Note: the PDK is modified. The flow below ran on ASAP7 with modified .lib files, in which the cells' delays, pin capacitances and power were randomly rescaled. The results are therefore not those of the original ASAP7. The other PDK files (.lef, .gds, wire RC) are unchanged.

[src/rtl/mlp_step_sequencer_if.sv]
// mlp_step_sequencer_if
//
// Groups the frame/step/result signals between the MLP step sequencer and
// the stages around it (UART RX/TX, weight/bias loaders, FC layers).
//
// Signals:
//   frame_valid   RX -> seq   input buffer holds a complete frame
//   frame_ready   seq -> RX   sequencer idle, can accept a frame
//   step_start    seq -> stg  one-hot single-cycle start pulse per stage
//   step_done     stg -> seq  per-stage done (level or pulse)
//   step_idx      seq -> obs  index of current or last issued step
//   capture       seq -> regs strobe to latch inter-layer outputs
//   result_valid  seq -> TX   final layer output is stable
//   result_ready  TX -> seq   TX has taken the result
//   busy          seq -> obs  frame in progress
//   error         seq -> obs  watchdog expired (sticky until abort/rst)
//   err_step      seq -> obs  step index that timed out
//   abort         ctl -> seq  return to idle from any state
//   frame_count   seq -> obs  completed frames (wrapping)
//
// master: the sequencer.  slave: the environment around it.
interface mlp_step_sequencer_if #(
  parameter int unsigned NUM_STEPS = 9
);
  logic                 frame_valid;
  logic                 frame_ready;
  logic [NUM_STEPS-1:0] step_start;
  logic [NUM_STEPS-1:0] step_done;
  logic [3:0]           step_idx;
  logic                 capture;
  logic                 result_valid;
  logic                 result_ready;
  logic                 busy;
  logic                 error;
  logic [3:0]           err_step;
  logic                 abort;
  logic [15:0]          frame_count;

  modport master (
    input  frame_valid, step_done, result_ready, abort,
    output frame_ready, step_start, step_idx, capture, result_valid,
           busy, error, err_step, frame_count
  );

  modport slave (
    output frame_valid, step_done, result_ready, abort,
    input  frame_ready, step_start, step_idx, capture, result_valid,
           busy, error, err_step, frame_count
  );
endinterface

[src/rtl/mlp_step_sequencer.sv]
// mlp_step_sequencer
//
// Frame-level scheduler for the MLP inference chain. On frame_valid it fires
// each stage in turn with a one-cycle start pulse, waits for a fresh rising
// edge of that stage's done, optionally strobes capture, and finally holds
// result_valid until the TX stage takes it. A per-step watchdog parks the
// FSM in ERROR; abort returns to IDLE from anywhere.
//
// Ports:
//   clk_100MHz  system clock (rising edge)
//   rst         synchronous active-high reset
//   bus         mlp_step_sequencer_if.master (see interface for signal list)
//
// Every output is a flop whose next value is derived from the next state, so
// no input reaches an output combinationally.
module mlp_step_sequencer #(
  parameter int unsigned          NUM_STEPS    = 9,
  parameter logic [NUM_STEPS-1:0] CAPTURE_MASK = 9'b000100000,
  parameter logic [23:0]          TIMEOUT      = 24'd10_000_000
) (
  input logic                  clk_100MHz,
  input logic                  rst,
  mlp_step_sequencer_if.master bus
);

  typedef enum logic [2:0] {
    S_IDLE,
    S_ISSUE,
    S_WAIT,
    S_RESULT,
    S_ERROR
  } state_t;

  state_t               state_q, state_d;
  logic [3:0]           step_idx_q, step_idx_d;
  logic [NUM_STEPS-1:0] step_start_q, step_start_d;
  logic                 capture_q, capture_d;
  logic                 result_valid_q, result_valid_d;
  logic                 frame_ready_q, frame_ready_d;
  logic                 busy_q, busy_d;
  logic                 error_q, error_d;
  logic [3:0]           err_step_q, err_step_d;
  logic [15:0]          frame_count_q, frame_count_d;
  logic [NUM_STEPS-1:0] done_q, done_d;
  logic [23:0]          timer_q, timer_d;

  logic [NUM_STEPS-1:0] cur_onehot;
  logic [NUM_STEPS-1:0] done_rise;
  logic                 step_fire;
  logic                 last_step;
  logic                 cap_sel;
  logic                 expire;

  always_comb begin
    cur_onehot = NUM_STEPS'(1) << step_idx_q;
    // Only a 0->1 transition counts; a done already high on entry never fires.
    done_rise  = bus.step_done & ~done_q;
    step_fire  = |(done_rise & cur_onehot);
    last_step  = (step_idx_q == 4'(NUM_STEPS - 1));
    cap_sel    = |(CAPTURE_MASK & cur_onehot);
    expire     = (TIMEOUT != 24'd0) && (timer_q == (TIMEOUT - 24'd1));
  end

  always_comb begin
    state_d        = state_q;
    step_idx_d     = step_idx_q;
    capture_d      = 1'b0;
    result_valid_d = result_valid_q;
    error_d        = error_q;
    err_step_d     = err_step_q;
    frame_count_d  = frame_count_q;
    done_d         = bus.step_done;
    timer_d        = timer_q;
    step_start_d   = '0;
    frame_ready_d  = 1'b0;
    busy_d         = 1'b0;

    unique case (state_q)
      S_IDLE: begin
        if (bus.frame_valid) begin
          state_d    = S_ISSUE;
          step_idx_d = 4'd0;
        end
      end
      S_ISSUE: begin
        timer_d = 24'd0;
        state_d = S_WAIT;
      end
      S_WAIT: begin
        // Completion is checked before expiry so a done on the last timer
        // cycle still counts.
        if (step_fire) begin
          capture_d = cap_sel;
          if (last_step) begin
            state_d        = S_RESULT;
            result_valid_d = 1'b1;
            frame_count_d  = frame_count_q + 16'd1;
          end else begin
            state_d    = S_ISSUE;
            step_idx_d = step_idx_q + 4'd1;
          end
        end else if (expire) begin
          state_d    = S_ERROR;
          error_d    = 1'b1;
          err_step_d = step_idx_q;
        end else begin
          timer_d = timer_q + 24'd1;
        end
      end
      S_RESULT: begin
        if (bus.result_ready) begin
          state_d        = S_IDLE;
          result_valid_d = 1'b0;
        end
      end
      S_ERROR: begin
        state_d = S_ERROR;
      end
      default: state_d = S_IDLE;
    endcase

    // abort overrides whatever the state logic decided this cycle; a stage
    // already running keeps going and its late done is simply ignored.
    if (bus.abort) begin
      state_d        = S_IDLE;
      capture_d      = 1'b0;
      result_valid_d = 1'b0;
      error_d        = 1'b0;
      err_step_d     = 4'd0;
      timer_d        = 24'd0;
      step_idx_d     = step_idx_q;
      frame_count_d  = frame_count_q;
    end

    if (state_d == S_ISSUE) begin
      step_start_d = NUM_STEPS'(1) << step_idx_d;
    end
    frame_ready_d = (state_d == S_IDLE);
    busy_d        = (state_d == S_ISSUE) || (state_d == S_WAIT) ||
                    (state_d == S_RESULT);
  end

  always_ff @(posedge clk_100MHz) begin
    if (rst) begin
      state_q        <= S_IDLE;
      step_idx_q     <= 4'd0;
      step_start_q   <= '0;
      capture_q      <= 1'b0;
      result_valid_q <= 1'b0;
      frame_ready_q  <= 1'b1;
      busy_q         <= 1'b0;
      error_q        <= 1'b0;
      err_step_q     <= 4'd0;
      frame_count_q  <= 16'd0;
      done_q         <= '0;
      timer_q        <= 24'd0;
    end else begin
      state_q        <= state_d;
      step_idx_q     <= step_idx_d;
      step_start_q   <= step_start_d;
      capture_q      <= capture_d;
      result_valid_q <= result_valid_d;
      frame_ready_q  <= frame_ready_d;
      busy_q         <= busy_d;
      error_q        <= error_d;
      err_step_q     <= err_step_d;
      frame_count_q  <= frame_count_d;
      done_q         <= done_d;
      timer_q        <= timer_d;
    end
  end

  assign bus.frame_ready  = frame_ready_q;
  assign bus.step_start   = step_start_q;
  assign bus.step_idx     = step_idx_q;
  assign bus.capture      = capture_q;
  assign bus.result_valid = result_valid_q;
  assign bus.busy         = busy_q;
  assign bus.error        = error_q;
  assign bus.err_step     = err_step_q;
  assign bus.frame_count  = frame_count_q;

endmodule

[src/flat_wrapper.sv]
// flat-port wrapper written by rule: the top's interface ports become plain ports
module mlp_step_sequencer_flat 
#(
  parameter int unsigned          NUM_STEPS    = 9,
  parameter logic [NUM_STEPS-1:0] CAPTURE_MASK = 9'b000100000,
  parameter logic [23:0]          TIMEOUT      = 24'd10_000_000
)
  (clk_100MHz, rst, bus_frame_valid, bus_step_done, bus_result_ready, bus_abort, bus_frame_ready, bus_step_start, bus_step_idx, bus_capture, bus_result_valid, bus_busy, bus_error, bus_err_step, bus_frame_count);
  mlp_step_sequencer_if #(.NUM_STEPS(NUM_STEPS)) bus_i ();
  input logic clk_100MHz;
  input logic rst;
  input wire logic [$bits(bus_i.frame_valid)-1:0] bus_frame_valid;
  input wire logic [$bits(bus_i.step_done)-1:0] bus_step_done;
  input wire logic [$bits(bus_i.result_ready)-1:0] bus_result_ready;
  input wire logic [$bits(bus_i.abort)-1:0] bus_abort;
  output wire logic [$bits(bus_i.frame_ready)-1:0] bus_frame_ready;
  output wire logic [$bits(bus_i.step_start)-1:0] bus_step_start;
  output wire logic [$bits(bus_i.step_idx)-1:0] bus_step_idx;
  output wire logic [$bits(bus_i.capture)-1:0] bus_capture;
  output wire logic [$bits(bus_i.result_valid)-1:0] bus_result_valid;
  output wire logic [$bits(bus_i.busy)-1:0] bus_busy;
  output wire logic [$bits(bus_i.error)-1:0] bus_error;
  output wire logic [$bits(bus_i.err_step)-1:0] bus_err_step;
  output wire logic [$bits(bus_i.frame_count)-1:0] bus_frame_count;
  assign bus_i.frame_valid = bus_frame_valid;
  assign bus_i.step_done = bus_step_done;
  assign bus_i.result_ready = bus_result_ready;
  assign bus_i.abort = bus_abort;
  assign bus_frame_ready = bus_i.frame_ready;
  assign bus_step_start = bus_i.step_start;
  assign bus_step_idx = bus_i.step_idx;
  assign bus_capture = bus_i.capture;
  assign bus_result_valid = bus_i.result_valid;
  assign bus_busy = bus_i.busy;
  assign bus_error = bus_i.error;
  assign bus_err_step = bus_i.err_step;
  assign bus_frame_count = bus_i.frame_count;
  mlp_step_sequencer #(.NUM_STEPS(NUM_STEPS), .CAPTURE_MASK(CAPTURE_MASK), .TIMEOUT(TIMEOUT)) u_core (.clk_100MHz(clk_100MHz), .rst(rst), .bus(bus_i));
endmodule
[config.mk]
export PLATFORM = asap7
export DESIGN_NAME = mlp_step_sequencer_flat
export DESIGN_NICKNAME = d
export VERILOG_FILES = /design/src/rtl/mlp_step_sequencer_if.sv /design/src/rtl/mlp_step_sequencer.sv /design/src/flat_wrapper.sv
export SDC_FILE = /design/constraint.sdc
export NUM_CORES = 1
export LEC_CHECK = 0
export BUFFER_PORTS_ARGS = -buffer_cell BUFx4_ASAP7_75t_R
export CORE_MARGIN = 1
export CORE_UTILIZATION = 31
export CORNER = TC
export DETAILED_ROUTE_END_ITERATION = 16
export SLEW_MARGIN = 30
export SYNTH_ARGS = -nofsm -noshare
export SYNTH_HDL_FRONTEND = slang
export SYNTH_SLANG_ARGS = --single-unit
export TC_NLDM_LIB_FILES = /design/modified/asap7sc7p5t_AO_RVT_TT_nldm_211120.lib /design/modified/asap7sc7p5t_INVBUF_RVT_TT_nldm_220122.lib /design/modified/asap7sc7p5t_OA_RVT_TT_nldm_211120.lib /design/modified/asap7sc7p5t_SIMPLE_RVT_TT_nldm_211120.lib /design/modified/asap7sc7p5t_SEQ_RVT_TT_nldm_220123.lib
[constraint.sdc]
# times in ps, capacitances in fF
create_clock -name clk_100MHz -period 300 [get_ports clk_100MHz]
set_input_delay 90 -clock clk_100MHz [delete_from_list [all_inputs] [get_ports clk_100MHz]]
set_output_delay 90 -clock clk_100MHz [all_outputs]
set_load 2 [all_outputs]
[asap7_excerpts/config.mk]
# Some lines of asap7/config.mk
# The design's config.mk overrides what is set with ?=.
export DONT_USE_CELLS          = *x1p*_ASAP7* *xp*_ASAP7*
export DONT_USE_CELLS          += SDF* ICG*
export IO_PLACER_H             ?= M4
export IO_PLACER_V             ?= M5
export PLACE_DENSITY ?= 0.60
export MIN_ROUTING_LAYER       ?= M2
export MIN_CLK_ROUTING_LAYER   ?= M4
export MAX_ROUTING_LAYER       ?= M7
[asap7_excerpts/tech.lef]
# Some lines of asap7/lef/asap7_tech_1x_201209.lef
LAYER M1
  TYPE ROUTING ;
  DIRECTION VERTICAL ;
  PITCH 0.036 ;
  WIDTH 0.018 ;
END M1
LAYER M2
  TYPE ROUTING ;
  DIRECTION HORIZONTAL ;
  WIDTH 0.018 ;
  PITCH 0.045 0.036 ;
END M2
LAYER M3
  TYPE ROUTING ;
  DIRECTION VERTICAL ;
  PITCH 0.036 ;
  WIDTH 0.018 ;
END M3
LAYER M4
  TYPE ROUTING ;
  DIRECTION HORIZONTAL ;
  PITCH 0.048 ;
  WIDTH 0.024 ;
END M4
LAYER M5
  TYPE ROUTING ;
  DIRECTION VERTICAL ;
  PITCH 0.048 ;
  WIDTH 0.024 ;
END M5
LAYER M6
  TYPE ROUTING ;
  DIRECTION HORIZONTAL ;
  PITCH 0.064 ;
  WIDTH 0.032 ;
END M6
LAYER M7
  TYPE ROUTING ;
  DIRECTION VERTICAL ;
  PITCH 0.064 ;
  WIDTH 0.032 ;
  TYPE ROUTING ;
  DIRECTION VERTICAL ;
END M7
# Some lines of asap7/lef/asap7sc7p5t_28_R_1x_220121a.lef
SITE asap7sc7p5t
  CLASS CORE ;
  SIZE 0.054 BY 0.270 ;
END asap7sc7p5t
[asap7_excerpts/setRC.tcl]
# Some lines of asap7/setRC.tcl
# kohm/um and fF/um, for estimates until the routed wires are extracted.
set_layer_rc -layer M2 -resistance 4.62311E-02 -capacitance 1.84542E-01
set_layer_rc -layer M3 -resistance 3.63251E-02 -capacitance 1.53955E-01
set_layer_rc -layer M4 -resistance 2.03083E-02 -capacitance 1.89434E-01
set_layer_rc -layer M5 -resistance 1.93005E-02 -capacitance 1.71593E-01
set_layer_rc -layer M6 -resistance 1.18619E-02 -capacitance 1.76146E-01
set_layer_rc -layer M7 -resistance 1.25311E-02 -capacitance 1.47030E-01
set_wire_rc -signal -resistance 3.23151E-02 -capacitance 1.73323E-01
set_wire_rc -clock -resistance 5.13971E-02 -capacitance 1.44549E-01
[asap7_excerpts/modified/cells.lib]
/* Modified .lib (not the original ASAP7 values) */
/* An excerpt, not the whole library; the values are the modified ones that the flow read. It holds,
   for a selection of cell families, the type with the most total area after synthesis of the first
   run. It also covers part of the worst setup path after synthesis of the first run. Some of that
   path's arcs have their delay table, with only the index points near the path's slews and loads.
   The other tables are samples, cut to their first index points. All files have the units and
   conditions of the first. Other cells, attributes and tables are omitted. */
/* /design/modified/asap7sc7p5t_AO_RVT_TT_nldm_211120.lib (modified) */
library (asap7sc7p5t_AO_RVT_TT_nldm_211120) {
  delay_model : table_lookup;
  capacitive_load_unit (1,ff);
  leakage_power_unit : "1pW";
  time_unit : "1ps";
  voltage_unit : "1V";
  nom_voltage : 0.7;
  lu_table_template (delay_template_7x7_x1) {
    variable_1 : input_net_transition;
    variable_2 : total_output_net_capacitance;
  }
  cell (AOI211x1_ASAP7_75t_R) {
    area : 0.17496;
    leakage_power () {
      value : 72.7938;
    }
    pin (Y) {
      direction : output;
      function : "(!A1 * !B * !C) + (!A2 * !B * !C)";
      max_capacitance : 46.08;
      timing () {
        related_pin : "A1";
        timing_sense : negative_unate;
        timing_type : combinational;
        cell_rise (delay_template_7x7_x1) {
          index_1 ("5, 10");
          index_2 ("0.72, 1.44");
          values ( \
            "11.8237, 15.5584", \
            "12.9834, 16.7282" \
          );
        }
      }
    }
    pin (A1) {
      direction : input;
      capacitance : 0.804925;
    }
    pin (A2) {
      direction : input;
      capacitance : 0.886957;
    }
    pin (B) {
      direction : input;
      capacitance : 0.863059;
    }
    pin (C) {
      direction : input;
      capacitance : 0.944906;
    }
  }
}
/* /design/modified/asap7sc7p5t_INVBUF_RVT_TT_nldm_220122.lib (modified) */
library (asap7sc7p5t_INVBUF_RVT_TT_nldm_211120) {
  lu_table_template (delay_template_7x7_x1) {
    variable_1 : input_net_transition;
    variable_2 : total_output_net_capacitance;
  }
  power_lut_template (power_template_7x7_x1) {
    variable_1 : input_transition_time;
    variable_2 : total_output_net_capacitance;
  }
  cell (BUFx2_ASAP7_75t_R) {
    area : 0.0729;
    leakage_power () {
      value : 72.3058;
    }
    pin (Y) {
      direction : output;
      function : "A";
      max_capacitance : 92.16;
      timing () {
        related_pin : "A";
        timing_sense : positive_unate;
        timing_type : combinational;
        cell_fall (delay_template_7x7_x1) {
          index_1 ("5, 10, 20");
          index_2 ("2.88, 5.76, 11.52");
          values ( \
            "22.1632, 27.5839, 37.5525", \
            "23.9214, 29.3427, 39.3118", \
            "27.6237, 32.976, 43.0501" \
          );
        }
      }
      internal_power () {
        related_pin : "A";
        rise_power (power_template_7x7_x1) {
          index_1 ("5, 10, 20");
          index_2 ("1.44, 2.88");
          values ( \
            "0.213765, 0.223988", \
            "0.209282, 0.218656", \
            "0.19995, 0.205934" \
          );
        }
      }
    }
    pin (A) {
      direction : input;
      capacitance : 0.534279;
    }
  }
  cell (INVx1_ASAP7_75t_R) {
    area : 0.04374;
    leakage_power () {
      value : 20.4635;
    }
    pin (Y) {
      direction : output;
      function : "!A";
      max_capacitance : 46.08;
      timing () {
        related_pin : "A";
        timing_sense : negative_unate;
        timing_type : combinational;
        cell_rise (delay_template_7x7_x1) {
          index_1 ("5, 10");
          index_2 ("0.72, 1.44, 2.88");
          values ( \
            "4.62779, 6.59364, 10.4356", \
            "5.82857, 7.78265, 11.5996" \
          );
        }
      }
      internal_power () {
        related_pin : "A";
        rise_power (power_template_7x7_x1) {
          index_1 ("5, 10, 20");
          index_2 ("0.72, 1.44, 2.88");
          values ( \
            "0.188443, 0.193373, 0.196704", \
            "0.180167, 0.184819, 0.186243", \
            "0.177266, 0.180206, 0.186051" \
          );
        }
      }
    }
    pin (A) {
      direction : input;
      capacitance : 0.576533;
    }
  }
}
/* /design/modified/asap7sc7p5t_OA_RVT_TT_nldm_211120.lib (modified) */
library (asap7sc7p5t_OA_RVT_TT_nldm_211120) {
  lu_table_template (delay_template_7x7_x1) {
    variable_1 : input_net_transition;
    variable_2 : total_output_net_capacitance;
  }
  cell (OA21x2_ASAP7_75t_R) {
    area : 0.10206;
    leakage_power () {
      value : 106.693;
    }
    pin (Y) {
      direction : output;
      function : "(A1 * B) + (A2 * B)";
      max_capacitance : 92.16;
      timing () {
        related_pin : "A1";
        timing_sense : positive_unate;
        timing_type : combinational;
        cell_rise (delay_template_7x7_x1) {
          index_1 ("5, 10, 20");
          index_2 ("1.44, 2.88");
          values ( \
            "23.9798, 28.1725", \
            "25.7088, 29.8987", \
            "29.4722, 33.5984" \
          );
        }
      }
    }
    pin (A1) {
      direction : input;
      capacitance : 0.449294;
    }
    pin (A2) {
      direction : input;
      capacitance : 0.473762;
    }
    pin (B) {
      direction : input;
      capacitance : 0.46385;
    }
  }
}
/* /design/modified/asap7sc7p5t_SIMPLE_RVT_TT_nldm_211120.lib (modified) */
library (asap7sc7p5t_SIMPLE_RVT_TT_nldm_211120) {
  lu_table_template (delay_template_7x7_x1) {
    variable_1 : input_net_transition;
    variable_2 : total_output_net_capacitance;
  }
  cell (AND2x2_ASAP7_75t_R) {
    area : 0.08748;
    leakage_power () {
      value : 77.8887;
    }
    pin (Y) {
      direction : output;
      function : "(A * B)";
      max_capacitance : 92.16;
    }
    pin (A) {
      direction : input;
      capacitance : 0.343161;
    }
    pin (B) {
      direction : input;
      capacitance : 0.373689;
    }
  }
  cell (AND3x1_ASAP7_75t_R) {
    area : 0.08748;
    pin (Y) {
      direction : output;
      function : "(A * B * C)";
      max_capacitance : 46.08;
      timing () {
        related_pin : "C";
        timing_sense : positive_unate;
        timing_type : combinational;
        cell_rise (delay_template_7x7_x1) {
          index_1 ("5, 10");
          index_2 ("0.72, 1.44");
          values ( \
            "17.4762, 20.2877", \
            "18.2133, 21.02" \
          );
        }
      }
    }
    pin (A) {
      direction : input;
      capacitance : 0.418726;
    }
    pin (B) {
      direction : input;
      capacitance : 0.392641;
    }
    pin (C) {
      direction : input;
      capacitance : 0.392126;
    }
  }
  cell (NAND2x1_ASAP7_75t_R) {
    area : 0.08748;
    leakage_power () {
      value : 41.9683;
    }
    pin (Y) {
      direction : output;
      function : "(!A) + (!B)";
      max_capacitance : 46.08;
      timing () {
        related_pin : "B";
        timing_sense : negative_unate;
        timing_type : combinational;
        cell_rise (delay_template_7x7_x1) {
          index_1 ("5, 10, 20, 40");
          index_2 ("0.72, 1.44, 2.88");
          values ( \
            "4.96721, 6.77473, 10.233", \
            "5.99558, 7.76947, 11.235", \
            "7.85196, 9.90014, 13.3644", \
            "10.4878, 13.2823, 17.6329" \
          );
        }
      }
    }
    pin (A) {
      direction : input;
      capacitance : 1.0595;
    }
    pin (B) {
      direction : input;
      capacitance : 1.05965;
    }
  }
  cell (NOR2x1_ASAP7_75t_R) {
    area : 0.08748;
    leakage_power () {
      value : 68.9328;
    }
    pin (Y) {
      direction : output;
      function : "(!A * !B)";
      max_capacitance : 46.08;
      timing () {
        related_pin : "A";
        timing_sense : negative_unate;
        timing_type : combinational;
        cell_rise (delay_template_7x7_x1) {
          index_1 ("5, 10");
          index_2 ("0.72, 1.44");
          values ( \
            "6.83716, 8.90402", \
            "7.94484, 10.028" \
          );
        }
      }
    }
    pin (A) {
      direction : input;
      capacitance : 0.931265;
    }
    pin (B) {
      direction : input;
      capacitance : 0.945977;
    }
  }
  cell (OR3x1_ASAP7_75t_R) {
    area : 0.08748;
    leakage_power () {
      value : 46.4297;
    }
    pin (Y) {
      direction : output;
      function : "(A) + (B) + (C)";
      max_capacitance : 46.08;
      timing () {
        related_pin : "B";
        timing_sense : positive_unate;
        timing_type : combinational;
        cell_fall (delay_template_7x7_x1) {
          index_1 ("20, 40");
          index_2 ("2.88, 5.76");
          values ( \
            "25.9121, 32.5005", \
            "28.8386, 35.4485" \
          );
        }
      }
    }
    pin (A) {
      direction : input;
      capacitance : 0.621084;
    }
    pin (B) {
      direction : input;
      capacitance : 0.580715;
    }
    pin (C) {
      direction : input;
      capacitance : 0.581015;
    }
  }
  cell (OR4x1_ASAP7_75t_R) {
    area : 0.10206;
    pin (Y) {
      direction : output;
      function : "(A) + (B) + (C) + (D)";
      max_capacitance : 46.08;
      timing () {
        related_pin : "C";
        timing_sense : positive_unate;
        timing_type : combinational;
        cell_fall (delay_template_7x7_x1) {
          index_1 ("20, 40, 80");
          index_2 ("1.44, 2.88");
          values ( \
            "27.6029, 31.8198", \
            "30.0639, 34.2739", \
            "34.022, 38.3964" \
          );
        }
      }
      timing () {
        related_pin : "D";
        timing_sense : positive_unate;
        timing_type : combinational;
        cell_fall (delay_template_7x7_x1) {
          index_1 ("10, 20");
          index_2 ("0.72, 1.44, 2.88");
          values ( \
            "24.1181, 26.7154, 30.938", \
            "25.3114, 27.922, 32.1442" \
          );
        }
      }
    }
    pin (A) {
      direction : input;
      capacitance : 0.625984;
    }
    pin (B) {
      direction : input;
      capacitance : 0.579448;
    }
    pin (C) {
      direction : input;
      capacitance : 0.575166;
    }
    pin (D) {
      direction : input;
      capacitance : 0.595594;
    }
  }
  cell (OR5x1_ASAP7_75t_R) {
    area : 0.11664;
    pin (Y) {
      direction : output;
      function : "(A) + (B) + (C) + (D) + (E)";
      max_capacitance : 46.08;
      timing () {
        related_pin : "B";
        timing_sense : positive_unate;
        timing_type : combinational;
        cell_fall (delay_template_7x7_x1) {
          index_1 ("10, 20, 40, 80");
          index_2 ("0.72, 1.44, 2.88");
          values ( \
            "26.461, 29.3685, 34.0022", \
            "27.8191, 30.7296, 35.3683", \
            "30.628, 33.498, 38.1328", \
            "35.5745, 38.5692, 43.3791" \
          );
        }
      }
    }
    pin (A) {
      direction : input;
      capacitance : 0.542494;
    }
    pin (B) {
      direction : input;
      capacitance : 0.49315;
    }
    pin (C) {
      direction : input;
      capacitance : 0.491406;
    }
    pin (D) {
      direction : input;
      capacitance : 0.492068;
    }
    pin (E) {
      direction : input;
      capacitance : 0.531241;
    }
  }
  cell (XNOR2x2_ASAP7_75t_R) {
    area : 0.16038;
    leakage_power () {
      value : 92.2494;
    }
    pin (Y) {
      direction : output;
      function : "(A * B) + (!A * !B)";
      max_capacitance : 92.16;
      timing () {
        related_pin : "A";
        timing_sense : positive_unate;
        timing_type : combinational;
        when : "B";
        cell_rise (delay_template_7x7_x1) {
          index_1 ("5, 10");
          index_2 ("1.44, 2.88, 5.76");
          values ( \
            "14.0768, 16.4524, 20.5322", \
            "14.819, 17.1943, 21.2749" \
          );
        }
      }
    }
    pin (A) {
      direction : input;
      capacitance : 0.748944;
    }
    pin (B) {
      direction : input;
      capacitance : 0.724068;
    }
  }
}
/* /design/modified/asap7sc7p5t_SEQ_RVT_TT_nldm_220123.lib (modified) */
library (asap7sc7p5t_SEQ_RVT_TT_nldm_220123) {
  lu_table_template (delay_template_7x7) {
    variable_1 : input_net_transition;
    variable_2 : total_output_net_capacitance;
  }
  power_lut_template (passive_power_template_7x1) {
    variable_1 : input_transition_time;
  }
  cell (DFFHQNx1_ASAP7_75t_R) {
    area : 0.2916;
    leakage_power () {
      value : 128.653;
    }
    pin (QN) {
      direction : output;
      function : "IQN";
      max_capacitance : 46.08;
      timing () {
        related_pin : "CLK";
        timing_sense : non_unate;
        timing_type : rising_edge;
        cell_rise (delay_template_7x7) {
          index_1 ("5, 10");
          index_2 ("0.72, 1.44");
          values ( \
            "28.6002, 31.5727", \
            "29.6529, 32.6287" \
          );
        }
      }
    }
    pin (CLK) {
      direction : input;
      capacitance : 0.488978;
      internal_power () {
        when : "(!D * !QN)";
        fall_power (passive_power_template_7x1) {
          index_1 ("5, 10, 20");
          values ( \
            "1.06734, 1.06095, 1.04998" \
          );
        }
      }
    }
    pin (D) {
      direction : input;
      capacitance : 0.575587;
    }
    ff (IQN,IQNN) {
      clocked_on : "CLK";
      next_state : "!D";
    }
  }
}
Results with the modified .lib:
* Cells and area after synthesis of the first run, for the excerpt's cell types
** Instances and area
- DFFHQNx1 :: number 74, area 21.578 um^2
- BUFx2 :: number 45, area 3.280 um^2
- INVx1 :: number 57, area 2.493 um^2
- AND2x2 :: number 26, area 2.274 um^2
- AND3x1 :: number 24, area 2.100 um^2
- OR3x1 :: number 22, area 1.925 um^2
- NAND2x1 :: number 21, area 1.837 um^2
- NOR2x1 :: number 20, area 1.750 um^2
- OA21x2 :: number 16, area 1.633 um^2
- OR4x1 :: number 14, area 1.429 um^2
- AOI211x1 :: number 7, area 1.225 um^2
- XNOR2x2 :: number 6, area 0.962 um^2
- OR5x1 :: number 5, area 0.583 um^2
- types not in the excerpt (23) :: number 98, area 11.445 um^2
- all cells :: number 435, area 54.515 um^2

* Slew, load and delay along the worst setup path after synthesis of the first run
Ideal clock, no wire load.
** Start of the path
- Kind :: input to register
- Input arrival :: 90.0 ps
** Arcs
- BUFx2 :: timing arc A -> Y, transitions fall -> fall, input transition 0.0 ps, fanout 7, output load 5.02 fF, arc delay 24.4 ps, output arrival 114.4 ps
- OR3x1 :: timing arc B -> Y, transitions fall -> fall, input transition 21.9 ps, fanout 7, output load 3.94 fF, arc delay 28.6 ps, output arrival 143.0 ps
- OR5x1 :: timing arc B -> Y, transitions fall -> fall, input transition 21.1 ps, fanout 4, output load 2.78 fF, arc delay 35.2 ps, output arrival 178.2 ps
- OR4x1 :: timing arc D -> Y, transitions fall -> fall, input transition 19.7 ps, fanout 1, output load 0.53 fF, arc delay 24.6 ps, output arrival 202.9 ps
- BUFx2 :: timing arc A -> Y, transitions fall -> fall, input transition 8.2 ps, fanout 9, output load 5.33 fF, arc delay 27.9 ps, output arrival 230.7 ps
- OR4x1 :: timing arc C -> Y, transitions fall -> fall, input transition 22.9 ps, fanout 2, output load 1.44 fF, arc delay 28.0 ps, output arrival 258.7 ps
- NAND2x1 :: timing arc B -> Y, transitions fall -> rise, input transition 12.3 ps, fanout 1, output load 0.39 fF, arc delay 5.6 ps, output arrival 264.3 ps
- AND3x1 :: timing arc C -> Y, transitions rise -> rise, input transition 7.5 ps, fanout 1, output load 0.53 fF, arc delay 17.1 ps, output arrival 281.4 ps
- BUFx2 :: timing arc A -> Y, transitions rise -> rise, input transition 8.6 ps, fanout 1, output load 0.58 fF, arc delay 16.9 ps, output arrival 298.4 ps
** End of the path
- Arrival time :: 298.4 ps
- Required time :: 290.7 ps
- Setup slack :: -7.7 ps

Results with the modified .lib:
==> results.tsv, run 1 <==
metric	value	unit
status	completed	
synth_seq_cells	74	
grt_pass1_wl	1570	um
setup_ws	25.5	ps
cpPeakStageDelay	50	ps
die_width	15.3	um
clock_latency	67	ps
synth_cell_type_count	36	
crit_path_frequent_cell	BUFx3	
worstHoldPathType	flip-flop to flip-flop	
synth_top_area_frac	0.396	
stdcell_count	561	
fin_total_pwr	818	uW
rsz0062_at_grt	false	
slowest_stage	DFFHQNx1	
postSynthCellCount	435	
dieArea	233	um^2
syn-num-nets	449	
cts_setup_buffers	0	
final_core_util	0.360	
p_sw_frac	0.153	
peakVddDrop	2.76	mV
dp.cells	546	
yosys_warnings	1	
cts_buffers	9	
dr.pass1.iters	2	
p_clk_frac	0.286	
grt_pass1_vias	3475	
vias	3581	
hold_buffers	0	
io_buffers	51	
htreeDepth	3	
worst_pin_slew	85.3	ps
yosys-top-cells-area	DFFHQNx1 (40%), BUFx2 (6.0%), INVx1 (4.6%), AND2x2 (4.2%), AND3x1 (3.9%)	
finalSetupViolCount	0	
track_usage	0.0528	
fmax	3640	MHz
cpLargestDelayFamily	simple AND/OR/NAND/NOR gates	
crit_path_max_fanout	9	
synth_area_leader_cell	DFFHQNx1	
syn-cell-area	54.5	um^2
tritoncts	done	
io_pins	52	
pwr_density_cell	13200	nW/um^2
ff2ff_setup_slack	25	ps
rows	48	
p_sw	125	uW
place_congestion	0.515	
fp.dieH	15.3	um
final-hold-violation-count	0	
grt-ovfl-total	0	
via_per_inst	6.38	
avgSynthCellArea	0.125	um^2
seq_power_share	0.666	
slew_headroom	0.733	
clockBufferDepth	2	
clk_root_buffer_cell	BUFx4	
post-place-ws	-17.4	ps
cp-start-kind	flip-flop	
first_iter_violations	42	
min_period	275	ps
place_hpwl	735	um
crit_arrival	330	ps
drive_gt1_frac	0.368	
fin_nets	475	
maxCapViolations	0	
wl_per_cell	1.70	um
seq_area_frac_synth	0.396	
area_delta_synth_final	13.3	%
intPower	692	uW
critPathBufInv	2	
grt_max_degree	27	
leakagePower	0.0334	uW
cts.reportedPaths.clkPinSlew	26	ps
pwr-share-comb	0.047	
min_period_over_period	0.915	
coreArea	171	um^2
cts_sinks	74	
final_max_slew_viol_count	0	
endpoint_kind	flip-flop	
initial_core_util	0.318	
cts_resized	0	
drc	0	
antennaDiodeCount	0	
clock_skew	5.32	ps
crit_chain	BUFx3, AND2x2, AOI221x1, BUFx3, NOR3x1, AO32x1, AND4x1, AND5x1	
finalWirelength	954	um
postRouteAntennaNets	0	
critPathRequiredTime	356	ps
path_class	flip-flop to flip-flop	
-- cell usage in the layout (no fill, tap or decap), drive strengths merged --
master    n
OR5       6
OR4      14
AO31      2
AND5      9
CKINVDC   1
AND2     26
AND4      7
AOI211    7
XNOR2     6
OA22      2
AO32      4
AOI21     5
OR3      22
AO22      1
DFFHQN   74
OA211    13
OAI21    10
AND3     24
BUF      81
OR2      14
NOR2     21
AOI221    1
OA31      2
NOR3      3
NAND2    21
AO221     1
OA21     16
AO21     10
INV      62
-- cell usage after synthesis --
master / instances
NOR2x2: 1
OAI21x1: 10
AND5x1: 9
OR3x1: 22
NOR3x1: 3
AOI221x1: 1
AO21x1: 9
BUFx6f: 4
AOI21x1: 5
OR2x2: 14
AOI211x1: 7
AO21x2: 1
OA211x2: 13
BUFx12f: 1
OR4x1: 14
DFFHQNx1: 74
OR5x1: 5
INVx2: 2
OA22x2: 2
OR5x2: 1
INVx4: 1
OA31x2: 2
AND4x1: 7
OA21x2: 16
XNOR2x2: 6
AO31x2: 2
NAND2x1: 21
AO22x1: 1
AND3x1: 24
NOR2x1: 20
BUFx3: 4
INVx1: 57
AO221x1: 1
AO32x1: 4
BUFx2: 45
AND2x2: 26
-- area by class of cell --
cell class	instances	area [um^2]
tap	96	2.80
multi-input combinational	247	25.8
clock buffer	12	1.55
inverter	60	2.70
timing repair buffer	69	6.84
fill	851	110
clock inverter	3	0.481
sequential	74	21.6
-- logic make-up after synthesis --
group,after synthesis,synth area share
xor+xnor,6,0.0177
buf+inv,114,0.132
compound gates,74,0.168
flops,74,0.396
simple gates,167,0.287
-- per-layer routing --
metal | wire, um | global-route usage
M3 | 482 | 0.105
M2 | 384 | 0.109
M5 | 27 | 0.0164
M4 | 60 | 0.0273
M6 | 0 | 0
M7 | 0 | 0
-- final timing paths --
check,from,endpoint,cells after the start
setup / recovery,u_core.bus.step_idx[0],u_core.bus.step_start[5],8
hold / removal,u_core.timer_q[20],u_core.timer_q[20],1
setup reg to reg,u_core.bus.step_idx[0],u_core.bus.step_start[5],8
hold reg to reg,u_core.timer_q[20],u_core.timer_q[20],1
-- metrics by stage --
| stage | area, um^2 | hold slack, ps | TNS (ps) |
|---|---|---|---|
| after floorplan | 54.7 | 33.9 | -0.718 |
| after global placement | 59.7 | 36.4 | -270 |
| after detailed placement | 59.7 | 36.3 | -353 |
| after CTS | 61.8 | 35.8 | 0 |
| after global routing | 61.8 | 37.3 | 0 |
| final | 61.8 | 35.9 | 0 |
-- flip-flops by register name (all words and copies together), names as in the netlist --
| name | cells |
|---|---|
| u_core.state_q | 3 |
| u_core.bus.capture | 1 |
| u_core.bus.result_valid | 1 |
| u_core.bus.frame_count | 16 |
| u_core.bus.err_step | 4 |
| u_core.bus.step_start | 9 |
| u_core.bus.frame_ready | 1 |
| u_core.bus.busy | 1 |
| u_core.bus.error | 1 |
| u_core.timer_q | 24 |
| u_core.done_q | 9 |
| u_core.bus.step_idx | 4 |
-- power by group through the flow --
stage          registers (uW)  clock network (uW)  logic, uW
6_report                  545                 234       38.6
5_1_grt                   545                 247       40.3
4_1_cts                   545                 238       38.8
3_5_place_dp              568                   0       38.7
3_3_place_gp              568                   0       38.5
2_1_floorplan             568                   0       30.2
Power figures use the tool's default switching activity.
==> run 2: changes to the inputs <==
==> constraint.sdc (replaced) <==
# times in ps, capacitances in fF
create_clock -name clk_100MHz -period 340 [get_ports clk_100MHz]
set_input_delay 102 -clock clk_100MHz [delete_from_list [all_inputs] [get_ports clk_100MHz]]
set_output_delay 102 -clock clk_100MHz [all_outputs]
set_load 2 [all_outputs]
Results with the modified .lib:
==> results.tsv, run 2 (synthesis gave the netlist of run 1 again) <==
metric	value	unit	change
r2r_end	u_core.bus.step_start[5]		
min_period_over_period	0.828		-0.0874
cp-start-kind	flip-flop		
place_congestion	0.508		-1.3%
hold_depth	1		unchanged
fin_nets	464		-2.3%
final_max_slew_viol_count	0		unchanged
clk_root_buffer_cell	BUFx4		
crit_arrival	338	ps	+8 ps
io_buffers	51		unchanged
critPathBufInv	1		-1
wl_per_cell	1.72	um	+1.4%
crit_path_frequent_cell	AO32x1		
finalSetupViolCount	0		unchanged
grt_pass1_wl	1540	um	-1.8%
cts_setup_buffers	0		unchanged
pwr_density_cell	11400	nW/um^2	-14%
slowest_stage	DFFHQNx1		
worst_hold_slack	35.9	ps	+0.00490 ps
mostFrequentLayoutCells	DFFHQNx1 (74), BUFx4 (60), INVx1 (57)		
clockBufferDepth	2		unchanged
path_class	flip-flop to flip-flop		
cts_sinks	74		unchanged
finalWirelength	950	um	-0.42%
worst_pin_slew	88.2	ps	+2.87 ps
worstReg2RegStart	u_core.bus.step_idx[0]		
cts_buffers	9		unchanged
track_usage	0.0519		-0.000886
worstHoldPathType	flip-flop to flip-flop		
finalSetupTns	0	ps	unchanged
placed_area	58.7	um^2	-1.7%
final_cell_area	60.2	um^2	-2.5%
coreArea	171	um^2	unchanged
cpLargestDelayFamily	simple AND/OR/NAND/NOR gates		
critPathRequiredTime	397	ps	+41 ps
slew_headroom	0.724		-0.00896
cpPeakStageDelay	58	ps	+9 ps
ff2ff_setup_slack	59	ps	+33 ps
drc	0		unchanged
hold_start	u_core.timer_q[22]		
grt_max_degree	27		unchanged
io_pins	52		unchanged
die_width	15.3	um	unchanged
tritoncts	done		
status	completed		
antennaDiodeCount	0		unchanged
grt_pass1_vias	3434		-1.2%
peakVddDrop	2.27	mV	-18%
initial_core_util	0.318		unchanged
largest_register_ff_count	24		unchanged
vias	3536		-1.3%
top_register	u_core.timer_q		
path_depth	8		unchanged
final_common_cell	DFFHQNx1		
crit_chain	AND2x2, AO32x1, AOI211x1, BUFx3, NOR3x1, AO32x1, AND4x1, AND5x1		
startpoint	u_core.bus.step_idx[0]		
rsz0062_at_grt	false		
fp.dieH	15.3	um	unchanged
fmax	3550	MHz	-2.4%
htreeDepth	3		unchanged
dieArea	233	um^2	unchanged
min_period	281	ps	+6.87 ps
cts.reportedPaths.clkPinSlew	26	ps	about the same
endpoint_kind	flip-flop		
rows	48		unchanged
leakagePower	0.0320	uW	-4.0%
area_delta_synth_final	10.5	%	
drive_gt1_frac	0.354		-0.0139
final-hold-violation-count	0		unchanged
hold_buffers	0		unchanged
first_iter_violations	68		+62%
clock_skew	5.34	ps	+0.0167 ps
grt-ovfl-total	0		unchanged
r2r_cells	8		unchanged
crit_path_max_fanout	11		+2
postRouteAntennaNets	0		unchanged
cts_resized	0		unchanged
clock_latency	67	ps	about the same
whs_endpoint	u_core.timer_q[22]		
maxCapViolations	0		unchanged
place_hpwl	723	um	-1.7%
via_per_inst	6.42		+0.54%
dr.pass1.iters	4		+2
fin_total_pwr	689	uW	-16%
run 2: cell count changes in the layout (fill, tap and decap cells not counted), sizes merged:
cell / previous run / this run
BUF: 81 / 72
CKINVDC: 1 / 0
run 2: final cells by class:
cell class | instances | area, um^2
Inverter | 60 | 2.70
Clock buffer | 14 | 1.37
Fill cell | 841 | 111
Multi-Input combinational cell | 247 | 25.8
Sequential cell | 74 | 21.6
Tap cell | 96 | 2.80
Clock inverter | 2 | 0.160
Timing Repair Buffer | 58 | 5.88
run 2: routing by layer:
metal	global-route usage	wire length, um	vias to the layer above
M1	-	-	1473
M2	0.102	364	1885
M3	0.110	492	135
M4	0.0242	63	43
M5	0.0161	29	0
M6	0	0	0
M7	0	0	-
run 2: power by group:
group          total (uW)  internal [uW]  switching (uW)
clock network         176           86.0            89.7
logic                31.9           17.9            13.9
registers             481            480            1.20
total                 689            584             105
run 2: stage by stage:
| stage | util | setup WS (ps) | std cells |
|---|---|---|---|
| 4_1_cts | 0.351 | 57.5 | 551 |
| 3_5_place_dp | 0.342 | 8.08 | 535 |
| 2_1_floorplan | - | 20.3 | 435 |
| 6_report | 0.351 | 58.6 | 551 |
| 5_1_grt | 0.351 | 44.7 | 551 |
| 3_3_place_gp | 0.342 | 10.2 | 535 |
run 2: worst max-delay path by stage:
stage,end
after floorplan,u_core.bus.frame_count[14]
after global placement,u_core.timer_q[6]
after detailed placement,u_core.timer_q[2]
after CTS,u_core.bus.step_start[5]
after global routing,u_core.bus.step_start[5]
final,u_core.bus.step_start[5]
run 2: worst reg2reg max path, delay by kind of cell, from the launching register on:
kind	cells	stage delay, ps
compound gates	3	73
simple gates	4	115
buf+inv	1	27
flops	1	58
